===== src/rtl/bin2bcd_seq_if.sv =====
// Handshake bundle between a binary producer and the sequential BCD converter.
// Master drives in_valid/din; the converter (slave) returns in_ready and the held BCD result.
interface bin2bcd_seq_if #(
   parameter int IN_W       = 32,
   parameter int OUT_DIGITS = 8
);
   logic                    in_valid;
   logic                    in_ready;
   logic [IN_W-1:0]         din;
   logic                    out_valid;
   logic [4*OUT_DIGITS-1:0] dout;
   logic                    neg;
   logic                    ovf;

   modport master (
      output in_valid, din,
      input  in_ready, out_valid, dout, neg, ovf
   );

   modport slave (
      input  in_valid, din,
      output in_ready, out_valid, dout, neg, ovf
   );
endinterface


===== src/rtl/bin2bcd_seq.sv =====
// Shift-and-add-3 binary-to-BCD converter, one bit per cycle; result IN_W+1 edges after acceptance.
// in_ready is high only when idle; in_valid while busy is dropped, and dout/neg/ovf hold until the next result.
module bin2bcd_seq #(
   parameter int IN_W       = 32,
   parameter int INT_DIGITS = 10,
   parameter int OUT_DIGITS = 8,
   parameter bit SIGNED     = 1'b0
) (
   input  logic         i_clk,
   input  logic         i_rst,
   bin2bcd_seq_if.slave bus
);
   localparam int BCD_W = 4 * INT_DIGITS;
   localparam int OUT_W = 4 * OUT_DIGITS;
   localparam int CNT_W = (IN_W > 1) ? $clog2(IN_W) : 1;

   typedef enum logic [1:0] {
      S_IDLE  = 2'd0,
      S_SHIFT = 2'd1,
      S_DONE  = 2'd2
   } state_t;

   state_t           r_state;
   logic [IN_W-1:0]  r_shreg;
   logic [BCD_W-1:0] r_bcd;
   logic [CNT_W-1:0] r_cnt;
   logic             r_sign;
   logic             r_in_ready;
   logic             r_out_valid;
   logic [OUT_W-1:0] r_dout;
   logic             r_neg;
   logic             r_ovf;

   logic [BCD_W-1:0] w_bcd_adj;
   logic [IN_W-1:0]  w_mag;
   logic             w_sign;
   logic             w_upper_nz;

   always_comb begin
      w_bcd_adj = r_bcd;
      for (int d = 0; d < INT_DIGITS; d++) begin
         if (r_bcd[4*d +: 4] >= 4'd5) begin
            w_bcd_adj[4*d +: 4] = r_bcd[4*d +: 4] + 4'd3;
         end
      end
   end

   // The most negative input negates to itself, which read unsigned is exactly its magnitude.
   always_comb begin
      w_sign = SIGNED && bus.din[IN_W-1];
      w_mag  = w_sign ? (~bus.din + IN_W'(1)) : bus.din;
   end

   always_comb begin
      w_upper_nz = 1'b0;
      for (int d = OUT_DIGITS; d < INT_DIGITS; d++) begin
         w_upper_nz = w_upper_nz | (|r_bcd[4*d +: 4]);
      end
   end

   always_ff @(posedge i_clk) begin
      if (!i_rst) begin
         r_state     <= S_IDLE;
         r_shreg     <= '0;
         r_bcd       <= '0;
         r_cnt       <= '0;
         r_sign      <= 1'b0;
         r_in_ready  <= 1'b1;
         r_out_valid <= 1'b0;
         r_dout      <= '0;
         r_neg       <= 1'b0;
         r_ovf       <= 1'b0;
      end else begin
         r_out_valid <= 1'b0;
         case (r_state)
            S_IDLE: begin
               if (bus.in_valid) begin
                  r_shreg    <= w_mag;
                  r_sign     <= w_sign;
                  r_bcd      <= '0;
                  r_cnt      <= CNT_W'(IN_W - 1);
                  r_in_ready <= 1'b0;
                  r_state    <= S_SHIFT;
               end
            end
            S_SHIFT: begin
               // Top bit of the adjusted accumulator is always zero, so the cast drops nothing.
               r_bcd   <= BCD_W'({w_bcd_adj, r_shreg[IN_W-1]});
               r_shreg <= {r_shreg[IN_W-2:0], 1'b0};
               if (r_cnt == '0) begin
                  r_state <= S_DONE;
               end else begin
                  r_cnt <= r_cnt - CNT_W'(1);
               end
            end
            S_DONE: begin
               r_out_valid <= 1'b1;
               r_ovf       <= w_upper_nz;
               r_neg       <= r_sign;
               r_dout      <= w_upper_nz ? {OUT_DIGITS{4'hE}} : r_bcd[OUT_W-1:0];
               r_in_ready  <= 1'b1;
               r_state     <= S_IDLE;
            end
            default: begin
               r_in_ready <= 1'b1;
               r_state    <= S_IDLE;
            end
         endcase
      end
   end

   assign bus.in_ready  = r_in_ready;
   assign bus.out_valid = r_out_valid;
   assign bus.dout      = r_dout;
   assign bus.neg       = r_neg;
   assign bus.ovf       = r_ovf;
endmodule

===== src/flat_wrapper.sv =====
// flat-port wrapper written by rule: the top's interface ports become plain ports
module bin2bcd_seq_flat 
#(
   parameter int IN_W       = 32,
   parameter int INT_DIGITS = 10,
   parameter int OUT_DIGITS = 8,
   parameter bit SIGNED     = 1'b0
)
  (i_clk, i_rst, bus_in_valid, bus_din, bus_in_ready, bus_out_valid, bus_dout, bus_neg, bus_ovf);
  bin2bcd_seq_if #(.IN_W(IN_W), .OUT_DIGITS(OUT_DIGITS)) bus_i ();
  input  logic i_clk;
  input  logic i_rst;
  input wire logic [$bits(bus_i.in_valid)-1:0] bus_in_valid;
  input wire logic [$bits(bus_i.din)-1:0] bus_din;
  output wire logic [$bits(bus_i.in_ready)-1:0] bus_in_ready;
  output wire logic [$bits(bus_i.out_valid)-1:0] bus_out_valid;
  output wire logic [$bits(bus_i.dout)-1:0] bus_dout;
  output wire logic [$bits(bus_i.neg)-1:0] bus_neg;
  output wire logic [$bits(bus_i.ovf)-1:0] bus_ovf;
  assign bus_i.in_valid = bus_in_valid;
  assign bus_i.din = bus_din;
  assign bus_in_ready = bus_i.in_ready;
  assign bus_out_valid = bus_i.out_valid;
  assign bus_dout = bus_i.dout;
  assign bus_neg = bus_i.neg;
  assign bus_ovf = bus_i.ovf;
  bin2bcd_seq #(.IN_W(IN_W), .INT_DIGITS(INT_DIGITS), .OUT_DIGITS(OUT_DIGITS), .SIGNED(SIGNED)) u_core (.i_clk(i_clk), .i_rst(i_rst), .bus(bus_i));
endmodule

===== config.mk =====
export PLATFORM = asap7
export DESIGN_NAME = bin2bcd_seq_flat
export DESIGN_NICKNAME = d
export VERILOG_FILES = /design/src/rtl/bin2bcd_seq_if.sv /design/src/rtl/bin2bcd_seq.sv /design/src/flat_wrapper.sv
export SDC_FILE = /design/constraint.sdc
export NUM_CORES = 1
export LEC_CHECK = 0
export BUFFER_PORTS_ARGS = -buffer_cell BUFx3_ASAP7_75t_R
export CAP_MARGIN = 20
export CORE_ASPECT_RATIO = 2
export CORE_UTILIZATION = 53
export CORNER = TC
export DETAILED_ROUTE_END_ITERATION = 8
export HOLD_SLACK_MARGIN = 3.0
export PLACE_DENSITY = 0.79
export SYNTH_ARGS = -nofsm -noshare
export SYNTH_HDL_FRONTEND = slang
export SYNTH_SLANG_ARGS = --single-unit
export TNS_END_PERCENT = 10

===== constraint.sdc =====
# times in ps, capacitances in fF
create_clock -name i_clk -period 225 [get_ports i_clk]
set_input_delay 11.25 -clock i_clk [delete_from_list [all_inputs] [get_ports i_clk]]
set_output_delay 11.25 -clock i_clk [all_outputs]
set_load 2 [all_outputs]

Word-level counts from Yosys, hierarchy flattened
Cells that the tools add are included.

word-level totals
  register bits after elaboration = 114
  latch bits = 0
  memory bits (writable) = 0
  memory bits (read-only) = 0
  bits of input ports = 35
  word-level logic and storage cells = 69
  memories kept = 0

operators by class
  add/sub/neg operators = 11
  multipliers = 0
  divide/modulo/power cells = 0
  order comparisons = 10
  equality and inequality tests = 5
  shifts and indexed selects = 0
  multiplexer cells = 24
  bitwise operators = 2
  reduce and logical (&&, ||, !) cells = 9

operator list
  operator                                                            number
  case mux 40 bit (2 select lines)                                    1
  two-way mux 32 bit                                                  2
  case mux 32 bit (2 select lines)                                    1
  greater-or-equal comparator 4 x 3 -> 1 bit (second input constant)  10
  two-way mux 40 bit                                                  1
  adder 4 x 2 -> 4 bit (second input constant)                        9
  two-way mux 4 bit                                                   9
  two-way mux 5 bit                                                   2
  case mux 5 bit (2 select lines)                                     1
  OR reduction 4 bit                                                  2
  AND reduction 2 bit                                                 3
  zero test 5 bit                                                     1
  subtractor 5 x 1 -> 5 bit (second input constant)                   1
  two-way mux 2 bit                                                   2
  inequality test 2 bit (second input constant)                       2
  case mux 2 bit (2 select lines)                                     1
  adder 3 x 2 -> 3 bit (second input constant)                        1
  two-way mux 3 bit                                                   1
  AND reduction 3 bit                                                 1
  equality test 2 x 1 -> 1 bit (second input constant)                1
  equality test 2 bit (second input constant)                         1
  zero test 2 bit                                                     1
  two-way mux 1 bit                                                   2
  inequality test 2 x 1 -> 1 bit (second input constant)              1
  other kinds (4)                                                     4

Logic depth before layout (Yosys ltp)
Gate-level depths: netlist (run 1).

  depth in word-level cells = 3
  mapped depth = 7

Least setup slack after synthesis (run 1)
OpenSTA, ideal clock, no wires.

  path kind = register -> register
  start = register u_core.r_state[0]
  end = register u_core.r_cnt[3]
  arrival = 216.1 ps
  required time = 204.4 ps
  path slack = -11.6 ps
  cell stages (with the launch flop) = 8
  path buffers = 3
  period minus slack after synthesis = 236.6 ps
  cell sequence = DFFHQNx1 INVx2 BUFx4f OAI21x1 BUFx6f BUFx4f OAI21x1 AND4x1

between the ends
  word-level cells in the longest chain between the ends = 3
  elaborated cells between the ends (all ways) = 7
  those cells by class = eq/ne: 3; mux: 1; reduce/logical: 3

RTL lines
  item                                                                                 line               source
  start, declared                                                                      bin2bcd_seq.sv:23  state_t r_state;
  start signal, assigned                                                               bin2bcd_seq.sv:63  r_state <= S_IDLE;
  start signal, assigned                                                               bin2bcd_seq.sv:83  r_state <= S_SHIFT;
  start signal, assigned                                                               bin2bcd_seq.sv:91  r_state <= S_DONE;
  equality test 2 x 1 -> 1 bit / zero test 2 bit (equally long branches)               bin2bcd_seq.sv:75  case (r_state)
  inequality test 2 bit (no source line) / nonzero test 2 bit (equally long branches)  --
  AND reduction 3 bit (no source line)                                                 --
  end signal, assigned                                                                 bin2bcd_seq.sv:81  r_cnt <= CNT_W'(IN_W - 1);
  end signal, assigned                                                                 bin2bcd_seq.sv:93  r_cnt <= r_cnt - CNT_W'(1);
  end, declared                                                                        bin2bcd_seq.sv:26  logic [CNT_W-1:0] r_cnt;

Several ways; a longest one is shown, not always the timed one.
A chain may end at the register's enable or synchronous reset.

Final worst setup path (run 1)
  start = register u_core.r_state[0]
  end = register u_core.r_cnt[0]

The elaborated chain is that of the path after synthesis.

==> flow_results.org, run 1 <==
** Routing
- The routed design uses roughly 940 um of M3 wire.
- DRT M2 WL :: 535 um
- Via total after detailed routing :: around 6.3k
- After detailed routing, the M4 layer carries 150 um of wire.
- For this block, the routed nets add up to ~1.7 mm of wire.
- For this block, the initial DRC count from the detailed router was 119.
- Detail Route Antenna Nets :: 0
- Routed vias/inst :: between 6 and 7
- The first detailed-routing pass took 4 iterations.
- In the routed design, unresolved DRC markers number 0.
- Wire length per cell :: ~1.8 um

** Place
- Including well taps, the total number of placed cells is approximately 840.
- Dpl hpwl :: about 1.1 mm
- At the end of routability-driven placement, the weighted congestion stood at ~0.54.
- During placement, the flow inserted port buffers numbering about 70.

** STA
- Adding up every negative setup slack in the final design gives 0 ps.
- Unrepaired setup endpoints after global routing :: yes
- Max Clock Freq :: 4500 MHz
- Fin Hold WS :: 12.1 ps
- Dividing the final minimum period by the clock period gives a little over nine tenths.
- Minimum clock period :: approximately 220 ps
- The number of pins exceeding their max-slew limit in the final report is 0.
- Across the routed clock network, the largest skew measured is around 5.3 ps.
- The final count of hold timing violations came to 0.
- At the pin with the least slew margin, the transition time is approximately 77 ps.
- Setup violations remaining at the end of the flow were counted as 0.
- The worst pin sits at a relative slew slack of 76.1%.

** Power and ir drop
- Switching component of the power :: between 400 and 500 uW
- Combinational logic burns between 10% and 20% of the power.
- Internal power comes to about 1.4 mW.
- Registers are responsible for 36.8% of the overall power.
- Of the total power, the share spent switching nets is between 20% and 30%.
- In this run the power density over the cells is 17,600 nW/um^2.
- In this run the static leakage power is a little over 100 nW.
- Peak VDD IR :: roughly 5.6 mV
- Of the total power, the clock network draws 49.9%.

** Finish
- Final Non-Filler Cells :: 937
- Layout-stage area growth over the synthesis result :: 27.2%
- Leading cell types in the layout, fill and taps excluded :: 114 x DFFHQNx1_ASAP7_75t_R, 104 x INVx1_ASAP7_75t_R, 92 x BUFx3_ASAP7_75t_R
- Most common library cell in the layout ignoring fill and taps :: DFFHQNx1_ASAP7_75t_R
- Post-route core utilization :: roughly 69%
- Number of nets in the layout :: approximately 830
- Fill cells in the final layout number around 700.
- Of the cells placed in the final design, the portion with a size suffix greater than 1 is approximately 37%.
- 0 antenna diodes ended up in the layout.

** Clock network
- Clock tree synthesis selected as its root buffer the cell BUFx4_ASAP7_75t_R.
- In this run the deepest clock path goes through 2 buffers.
- TritonCTS built the clock tree.
- Clock-pin slew was measured on the worst setup and hold paths at 14 ps.
- Clock H-tree levels :: 4
- The clock net in this run drives a total of 114 sinks.
- For the worst-skew pair, the clock arrives at the later sink with an insertion delay of 83 ps.
- Buffers inserted during clock tree synthesis total 17.

** Setup path
- Traced cell by cell, the critical path runs through INVx2 -> BUFx4f -> AND4x1 -> NOR2x1 -> OA211x2.
- Cell at the slowest stage of the critical path :: DFFHQNx1_ASAP7_75t_R
- STA puts the critical path data required time at 300 ps.
- Kind of end point of the critical path :: register
- For the worst setup path, the data arrival time is between 200 and 300 ps.
- For this run, the slowest stage of the critical path takes about 57 ps.
- The worst setup path is launched from a register.
- Along the worst path, the maximum fanout reaches 13.
- By startpoint and endpoint, the worst setup path is classified as reg2reg.

** Die
- The floorplan has 64 rows.
- IO Count :: between 70 and 80
- The core region is ~150 um^2.
- Floorplan die width :: 10.7 um
- The die covers roughly 210 um^2.
- Die height :: slightly below 20 um
- Effective utilization at floorplan :: ~54%

** GRT
- The first global-routing pass estimated 2.78 mm of wire.
- Vias in the first global route :: approximately 6.2k
- Largest net degree at the start of global routing :: 34
- Total overflow reported by the global router :: 0
- Across every metal layer, demand over resource in global routing totals roughly a tenth.

** Synth
- Synth Area per Inst :: between 0.1 and 0.15 um^2
- Counting flops with an async set or reset pin after synthesis yields a share of 0%.
- The synthesized netlist contains 26 unique library cells.
- Post-synthesis cell count :: between 600 and 700
- Warnings from Yosys :: 1
- Largest family of logic cells by synthesized area :: compound AO/OA/AOI/OAI gates
- Most used DFF post-synth :: DFFHQNx1_ASAP7_75t_R
- Sequential share of the synthesized area :: approximately 41%
- Area share of fa/ha/maj cells after synthesis :: 0%
- In this run the cell area of the synthesized design comes to ~81 um^2.
- When the netlist entered floorplanning its net count stood at approximately 690.
- After Yosys synthesis, and, or, nand and nor cells account for between 10% and 20% of the synthesized area.
- Xor-xnor portion of the synthesized cell area :: approximately 2.2%
- Compound-Gate Fraction of Synth Area :: a little under a third
- After synthesis the netlist holds a flip-flop and latch count of ~110.

** Flow run
- Max-cap violations in this run came to 0.

** Status
- The flow ran to the end, and the final reports show no timing, DRC or antenna violations.

** Hold path
- Type of the tightest min-delay check :: in2reg
==> through the flow <==
| stage | total power, mW | setup WS (ps) | cell area (um^2) |
|---|---|---|---|
| after floorplan | 0.852 | -6.71 | 81.1 |
| after global placement | 0.896 | -10.2 | 90.5 |
| after detailed placement | 0.899 | -14.9 | 90.5 |
| after CTS | 1.81 | -2.41 | 103 |
| after global routing | 1.84 | -2.77 | 103 |
| final | 1.81 | 2.68 | 103 |
==> registers in the layout (all words and copies together), names as in the netlist <==
signal                count
u_core.r_cnt              5
u_core.r_state            2
u_core.bus.out_valid      1
u_core.bus.in_ready       1
u_core.bus.ovf            1
u_core.r_shreg           32
u_core.bus.dout          32
u_core.r_bcd             40
==> power by group through the flow <==
stage	Combinational (mW)	Sequential, mW	Clock [mW]
final	0.240	0.667	0.904
after global routing	0.250	0.668	0.926
after CTS	0.235	0.667	0.907
after detailed placement	0.214	0.685	0
after global placement	0.212	0.684	0
after floorplan	0.169	0.683	0
==> what timing repair did <==
action / 4_1_cts / 5_1_grt
endpoints found under the hold margin: 48 / 1
cloned: 0 / 0
setup endpoints to repair: 41 / 59
hold buffers: 69 / 1
pin swaps: 0 / 1
resized for setup: 3 / 9
setup buffers: 1 / 0
==> per-layer routing <==
metal | share of wire (%) | up-vias | track usage [%]
M4 | 9.0 | 45 | 3.15
M2 | 32 | 3344 | 19.6
M3 | 56 | 390 | 23.2
M6 | 0 | 0 | 0
M7 | 0 | - | 0
M5 | 2.6 | 0 | 2.44
M1 | - | 2512 | -
==> logic make-up after synthesis <==
logic type | after synthesis
AOI/OAI and AO/OA | 228
buffers and inverters | 162
and+or+nand+nor | 136
DFF | 114
xor gates and xnor gates | 11
other | 1
==> area by class of cell <==
cell class / instances / area [um^2] / share of cell area, %
repair buffers: 182 / 15.9 / 15.5
well taps: 128 / 3.73 / 3.62
tie cells: 1 / 0.0437 / 0.0425
flip-flops and latches: 114 / 33.2 / 32.3
multi-input cells: 375 / 38.4 / 37.3
clock inverters: 4 / 0.379 / 0.368
inverters: 106 / 4.67 / 4.53
clock buffers: 27 / 6.58 / 6.38
==> worst max-delay path: cells and delay by family (launching register included) <==
| kind | cells | cell delay (ps) |
|---|---|---|
| simple gates | 2 | 65 |
| flops | 1 | 57 |
| buf+inv | 2 | 53 |
| compound gates | 1 | 39 |
==> synth_stat cells, types with 6 or more instances <==
cell type,n,share of area [%]
DFFHQNx1_ASAP7_75t_R,114,41
INVx1_ASAP7_75t_R,104,5.6
AO21x1_ASAP7_75t_R,86,9.3
NAND2x1_ASAP7_75t_R,54,5.8
OA211x2_ASAP7_75t_R,43,6.2
BUFx2_ASAP7_75t_R,42,3.8
AND3x1_ASAP7_75t_R,37,4.0
AOI21x1_ASAP7_75t_R,34,4.9
AO32x1_ASAP7_75t_R,23,3.3
OA21x2_ASAP7_75t_R,13,1.6
OR3x1_ASAP7_75t_R,13,1.4
AND4x1_ASAP7_75t_R,12,1.5
OAI22x1_ASAP7_75t_R,12,2.2
OAI21x1_ASAP7_75t_R,11,1.6
XNOR2x2_ASAP7_75t_R,11,2.2
NOR2x1_ASAP7_75t_R,10,1.1
AND2x2_ASAP7_75t_R,7,0.76
BUFx3_ASAP7_75t_R,6,0.65
BUFx6f_ASAP7_75t_R,6,1.1
==> final timing paths <==
check	from	end	slack, ps	cells past startpoint
setup / recovery	u_core.r_state[0]	u_core.r_cnt[0]	3	5
hold / removal	bus_din[27]	u_core.r_shreg[27]	12	5
setup reg to reg	u_core.r_state[0]	u_core.r_cnt[0]	3	5
hold reg to reg	u_core.r_shreg[31]	u_core.r_bcd[0]	56	1
Power figures use the tool's default switching activity.
==> run 2: changes to the inputs <==
PLACE_DENSITY = 0.78   (was 0.79)
==> flow_results.org, run 2 (same netlist as run 1, synthesis figures left out) <==
** STA
- Worst path setup slack after routing :: 2.52 ps (was 2.68 ps)
- Final setup violation count :: 0 (unchanged)
- Max Transition Viols Final :: 0 (unchanged)
- The shortest clock period the worst path allows after layout was 222 ps (about the same).
- Unrepaired setup endpoints after global routing: yes (unchanged).
- Fin Hold WS :: 11.5 ps (was 12.1 ps)
- Max Clock Freq :: 4490 MHz (was 4500 MHz)
- The final count of hold timing violations was 0 (unchanged).
- Final sum of negative setup slack :: 0 ps (unchanged)
- Worst Clk Skew :: 5.44 ps (was 5.32 ps)
- The tightest slew margin relative to the limit was 75.4% (was 76.1%).
- Crit share post-route :: 98.9% (was 98.8%)
- The transition at the pin with the smallest max-transition slack was 78.8 ps (was 76.5 ps).

** Hold path
- Type of the tightest min-delay check :: in2reg (unchanged)

** Routing
- DR DRC count :: 0 (unchanged)
- The aggregate routed wire length was 1.61 mm (was 1.67 mm).
- Number of detailed-routing iterations run before antenna repair :: 3 (was 4)
- The number of vias after detailed routing came to 6,193 (was 6,291).
- The average detailed-routed wire length per instance is 1.71 um (was 1.79 um).
- Initial DRC Count :: 119 (unchanged)
- Routed vias/inst :: 6.55 (was 6.71)
- The residual antenna-violating net count after detailed routing is 0 (unchanged).

** Die
- The effective utilization at floorplan came to 53.9% (unchanged).
- IO Count :: 71 (unchanged)
- Core Area :: 150 um^2 (unchanged)
- The width of the die came to 10.7 um (unchanged).
- The floorplan die area came to 209 um^2 (unchanged).
- The die span in y is 19.5 um (unchanged).
- Placement Rows :: 64 (unchanged)

** GRT
- Total overflow reported by the global router :: 0 (unchanged)
- Vias in the first global route :: 6,022 (was 6,193)
- Total routing resource utilization after global routing :: 9.66% (was 10.1%)
- The wire length of the first global-routing pass is 2.65 mm (was 2.78 mm).
- The maximum number of pins on one net before global-route repair is 35 (was 34).

** Clock network
- The clock-pin transition on the worst setup and hold timing paths came to 14 ps (about the same).
- The number of buffers inserted during clock tree synthesis is 17 (unchanged).
- Clock tree from TritonCTS :: done (unchanged)
- Clock H-tree levels :: 4 (unchanged)
- The clock root buffer is BUFx4_ASAP7_75t_R (unchanged).
- The clock tree buffer depth was 2 (unchanged).
- Number of sinks handled by clock tree synthesis :: 114 (unchanged)
- Clock Latency Late Sink :: 83 ps (about the same)

** Power and ir drop
- P_leak :: 101 nW (about the same)
- The power per standard cell area is 16,500 nW/um^2 (was 17,600 nW/um^2).
- The worst vdd rail ir drop came to 6.18 mV (was 5.62 mV).
- The overall power consumption was 1.70 mW (was 1.81 mW).

** Setup path
- Endpoint required time on the critical path :: 300 ps (about the same)
- The type of origin of the critical path is a register (unchanged).
- CP max FO :: 8 (was 13)
- Crit path DAT :: 297 ps (about the same)
- The worst setup path category is reg2reg (unchanged).
- The endpoint kind of the worst setup timing path is a register (unchanged).

** Finish
- The sequential cell area in the final layout is 33.2 um^2 (unchanged).
- Layout-stage area growth over the synthesis result :: 27.1% (was 27.2%)
- The number of fillers in the final layout was 737 (was 695).
- The post-route non-filler standard cell count is 945 (was 937).
- Most flop-heavy register :: u_core.r_bcd (unchanged)
- Leading cell types in the layout, fill and taps excluded :: 114 x DFFHQNx1_ASAP7_75t_R, 104 x INVx1_ASAP7_75t_R, 97 x BUFx3_ASAP7_75t_R (was 114 x DFFHQNx1_ASAP7_75t_R, 104 x INVx1_ASAP7_75t_R, 92 x BUFx3_ASAP7_75t_R)
- The proportion of layout cells with a drive suffix above 1 came to 37.2% (was 36.6%).
- Multi-input combinational cell area :: 38.4 um^2 (about the same)
- The total inserted antenna cells is 0 (unchanged).
- The number of nets at the end of the flow is 839 (was 832).
- Most common library cell in the layout ignoring fill and taps :: DFFHQNx1_ASAP7_75t_R (unchanged)
- The flip-flop count of the largest register, all copies and words added is 40 (unchanged).

** Status
- Outcome: finished clean (unchanged).

** Flow run
- Max-capacitance violation count :: 0 (unchanged)

** Place
- # placed instances :: 837 (was 835)
- Global placement routability congestion :: 0.527 (was 0.537)
- The number of buffer cells added on primary ports came to 69 (unchanged).
- Dpl hpwl :: 1.09 mm (was 1.11 mm)
- Worst slack at placement :: -2.81 ps (was -14.9 ps)
-- run 2: cell type report --
cell class | instances | area share (%)
multi-input cells | 375 | 37.3
tie cells | 1 | 0.0425
repair buffers | 189 | 16.3
well taps | 128 | 3.63
inverters | 106 | 4.53
clock buffers | 29 | 5.64
flip-flops and latches | 114 | 32.3
clock inverters | 3 | 0.213
-- run 2: what timing repair did --
action,4_1_cts,5_1_grt
hold buffers,70,0
gates cloned,0,2
gates resized for setup,1,5
pin swaps,2,2
hold endpoints to repair,50,0
setup buffers,1,3
setup endpoints to repair,7,59
-- run 2: report_power, final --
part / total (mW) / internal [mW] / switching [mW]
Clock: 0.786 / 0.532 / 0.254
Sequential: 0.667 / 0.646 / 0.0205
Combinational: 0.249 / 0.131 / 0.118
Total: 1.70 / 1.31 / 0.393
-- run 2: path summary, 6_finish.rpt --
kind | endpoint | from | cells past startpoint | slack (ps)
max | u_core.r_bcd[39] | u_core.r_state[0] | 7 | 3
min | u_core.r_shreg[12] | i_rst | 4 | 11
max reg2reg | u_core.r_bcd[39] | u_core.r_state[0] | 7 | 3
min reg2reg | u_core.r_bcd[0] | u_core.r_shreg[31] | 1 | 51
-- run 2: worst max-delay path: stages, from the launching register on --
cell and delay, ps:
DFFHQNx1_ASAP7_75t_R 57, INVx2_ASAP7_75t_R 26, OAI21x1_ASAP7_75t_R 15, BUFx6f_ASAP7_75t_R 23, BUFx3_ASAP7_75t_R 20, BUFx3_ASAP7_75t_R 20
AO21x1_ASAP7_75t_R 22, AO32x1_ASAP7_75t_R 31
-- run 2: metal layers --
layer	routed length [um]	GRT usage [%]	share of wire, %
M2	515	17.9	32
M3	923	22.5	57
M4	130	2.93	8.1
M5	41	3.00	2.5
M6	0	0	0
M7	0	0	0
-- run 2: metrics by stage --
stage	instance area (um^2)	util, %
global route	103	68.5
detailed placement	90.8	60.5
finish	103	68.5
global placement	90.8	60.5
CTS	102	67.9
floorplan	81.1	-
==> run 3: changes to the inputs <==
ABC_CLOCK_PERIOD_IN_PS = 225   (was default)
RECOVER_POWER = 100   (was default)
==> flow_results.org, run 3 (same netlist as run 1, synthesis figures left out) <==
** Clock network
- The clock root buffer was BUFx4_ASAP7_75t_R (unchanged).
- The clock tree buffer depth came to 2 (unchanged).
- The number of buffers inserted during clock tree synthesis is 17 (unchanged).
- The insertion delay to the later sink of the worst-skew pair was 83 ps (about the same).
- Number of sinks handled by clock tree synthesis :: 114 (unchanged)
- Clock tree from TritonCTS :: done (unchanged)
- Clock transition at path regs :: 14 ps (about the same)
- Clock H-tree levels :: 4 (unchanged)

** Die
- Floorplan die width :: 10.7 um (unchanged)
- IO Count :: 71 (unchanged)
- The site row count is 64 (unchanged).
- Effective utilization at floorplan :: 53.9% (unchanged)
- Area of the die :: 209 um^2 (unchanged)
- Die height :: 19.5 um (unchanged)
- Core Area :: 150 um^2 (unchanged)

** Finish
- Antenna fix cells :: 0 (unchanged)
- Max FFs per register :: 40 (unchanged)
- The post-route non-filler standard cell count is 945 (unchanged).
- Share of post-route cells with drive strength above 1 :: 37.2% (unchanged)
- The area growth from synthesis to layout came to 26.4% (was 27.1%).
- The number of nets at the end of the flow is 839 (unchanged).
- The final core utilization is 68.1% (was 68.5%).
- Leading cell types in the layout, fill and taps excluded :: 114 x DFFHQNx1_ASAP7_75t_R, 106 x BUFx2_ASAP7_75t_R, 104 x INVx1_ASAP7_75t_R (was 114 x DFFHQNx1_ASAP7_75t_R, 104 x INVx1_ASAP7_75t_R, 97 x BUFx3_ASAP7_75t_R)
- Most flop-heavy register :: u_core.r_bcd (unchanged)
- The leading cell type in the layout, fill and taps excluded was DFFHQNx1_ASAP7_75t_R (unchanged).

** Routing
- DR DRC count :: 0 (unchanged)
- The via-per-instance ratio was 6.58 (was 6.55).
- The number of vias after detailed routing came to 6,218 (was 6,193).
- The average detailed-routed wire length per instance came to 1.71 um (about the same).
- Number of detailed-routing iterations run before antenna repair :: 3 (unchanged)
- The residual antenna-violating net count after detailed routing came to 0 (unchanged).
- The starting DRC count in detailed routing was 102 (was 119).
- The aggregate routed wire length came to 1.62 mm (was 1.61 mm).

** Hold path
- Terminating pin of the worst hold path :: u_core.r_shreg[12] (unchanged)
- Source of the worst hold timing path :: i_rst (unchanged)
- Instance count along the most critical hold path :: 4 (unchanged)
- The class of the tightest hold or removal check is in2reg (unchanged).

** Setup path
- The worst flop-to-flop path startpoint is u_core.r_state[0] (unchanged).
- The critical path arrival was 297 ps (about the same).
- FF-to-FF path depth :: 7 (unchanged)
- The worst setup path category is reg2reg (unchanged).
- The type of origin of the critical path is a register (unchanged).
- Critical-path cell list :: INVx2 -> OAI21x1 -> BUFx6f -> BUFx3 -> BUFx3 -> AO21x1 -> AO32x1 (unchanged)
- Crit Reg-Reg Endpoint :: u_core.r_bcd[39] (unchanged)
- The endpoint kind of the worst setup timing path is a register (unchanged).
- Cell at the slowest stage of the critical path :: DFFHQNx1_ASAP7_75t_R (unchanged)
- Worst path most repeated cell :: BUFx3_ASAP7_75t_R (unchanged)
- The slack of the worst reg-to-reg path was 3 ps (about the same).
- Endpoint required time on the critical path :: 300 ps (about the same)
- The highest net fanout along the worst path came to 8 (unchanged).
- The delay of the slowest cell on the worst path was 57 ps (about the same).

** STA
- Max Transition Viols Final :: 0 (unchanged)
- Relative slew slack :: 75.6% (was 75.4%)
- The shortest clock period the worst path allows after layout came to 222 ps (about the same).
- The final worst slack is 2.61 ps (was 2.52 ps).
- The final worst-path cycle share was 98.8% (was 98.9%).
- The transition at the pin with the smallest max-transition slack came to 78.2 ps (was 78.8 ps).
- Worst Clk Skew :: 5.46 ps (was 5.44 ps)
- The fmax came to 4500 MHz (was 4490 MHz).
- The final count of hold timing violations is 0 (unchanged).
- Final setup violation count :: 0 (unchanged)
- Unrepaired setup endpoints after global routing :: yes (unchanged)

** Place
- Dpl hpwl :: 1.09 mm (unchanged)
- The number of instances in the placed design was 837 (unchanged).
- The number of buffer cells added on primary ports was 69 (unchanged).
- Worst slack at placement :: -2.81 ps (unchanged)
- Global placement routability congestion :: 0.527 (unchanged)

** Power and ir drop
- The power per standard cell area was 16,600 nW/um^2 (was 16,500 nW/um^2).
- Pwr Total :: 1.70 mW (about the same)
- Peak VDD IR :: 6.18 mV (about the same)
- P_leak :: 98.4 nW (was 101 nW)

** Flow run
- Max-capacitance violation count :: 0 (unchanged)

** GRT
- The total congestion overflow came to 0 (unchanged).
- The number of global-route vias before repair came to 6,022 (unchanged).
- Largest net degree at the start of global routing :: 35 (unchanged)
- Total routing resource utilization after global routing :: 9.66% (unchanged)
- The wire length of the first global-routing pass was 2.65 mm (unchanged).

** Status
- Outcome :: finished clean (unchanged)
-- run 3: worst max path at each step --
stage / start / endpoint / slack, ps / cells past startpoint
global route: u_core.r_state[0] / u_core.r_bcd[39] / -5 / 7
CTS: u_core.r_state[0] / u_core.r_cnt[0] / 1 / 5
finish: u_core.r_state[0] / u_core.r_bcd[39] / 3 / 7
global placement: u_core.r_state[0] / u_core.r_shreg[0] / -2 / 5
detailed placement: u_core.r_state[0] / u_core.r_shreg[0] / -3 / 5
floorplan: u_core.r_bcd[36] / u_core.bus.dout[16] / -7 / 5
-- run 3: through the flow --
stage               instance area [um^2]  TNS [ps]  hold WS [ps]
floorplan                           81.1      -158          39.0
global placement                    90.8     -1.84          55.4
detailed placement                  90.8     -3.92          55.7
CTS                                  102         0          8.47
global route                         102     -26.9          9.37
finish                               102         0          11.7
-- run 3: layout make-up --
class | instances | area, um^2
Clock buffer | 29 | 5.80
Clock inverter | 3 | 0.219
Fill cell | 747 | 47.9
Inverter | 106 | 4.67
Multi-Input combinational cell | 375 | 38.4
Sequential cell | 114 | 33.2
Tap cell | 128 | 3.73
Tie cell | 1 | 0.0437
Timing Repair Buffer | 189 | 16.3
-- run 3: worst max-delay path: cells and delay by family (launching register included) --
kind,cells,cell delay (ps)
compound gates,3,68
buf+inv,4,89
flops,1,57
-- run 3: power by group --
| part | total (mW) | internal, mW | switching (mW) |
|---|---|---|---|
| Combinational | 0.247 | 0.129 | 0.118 |
| Sequential | 0.667 | 0.646 | 0.0205 |
| Clock | 0.787 | 0.532 | 0.255 |
-- run 3: layer usage --
layer	vias to the layer above	track usage, %	wire length (um)
M5	0	3.00	42
M6	0	0	0
M2	3351	17.9	525
M7	-	0	0
M3	293	22.5	924
M1	2527	-	-
M4	47	2.93	123
-- run 3: repair_timing --
item	in CTS	in global routing
hold buffers	70	0
hold endpoints to repair	50	0
gates cloned	0	2
setup endpoints to repair	7	59
gates resized for setup	1	5
setup buffers	1	3
pin swaps	2	2
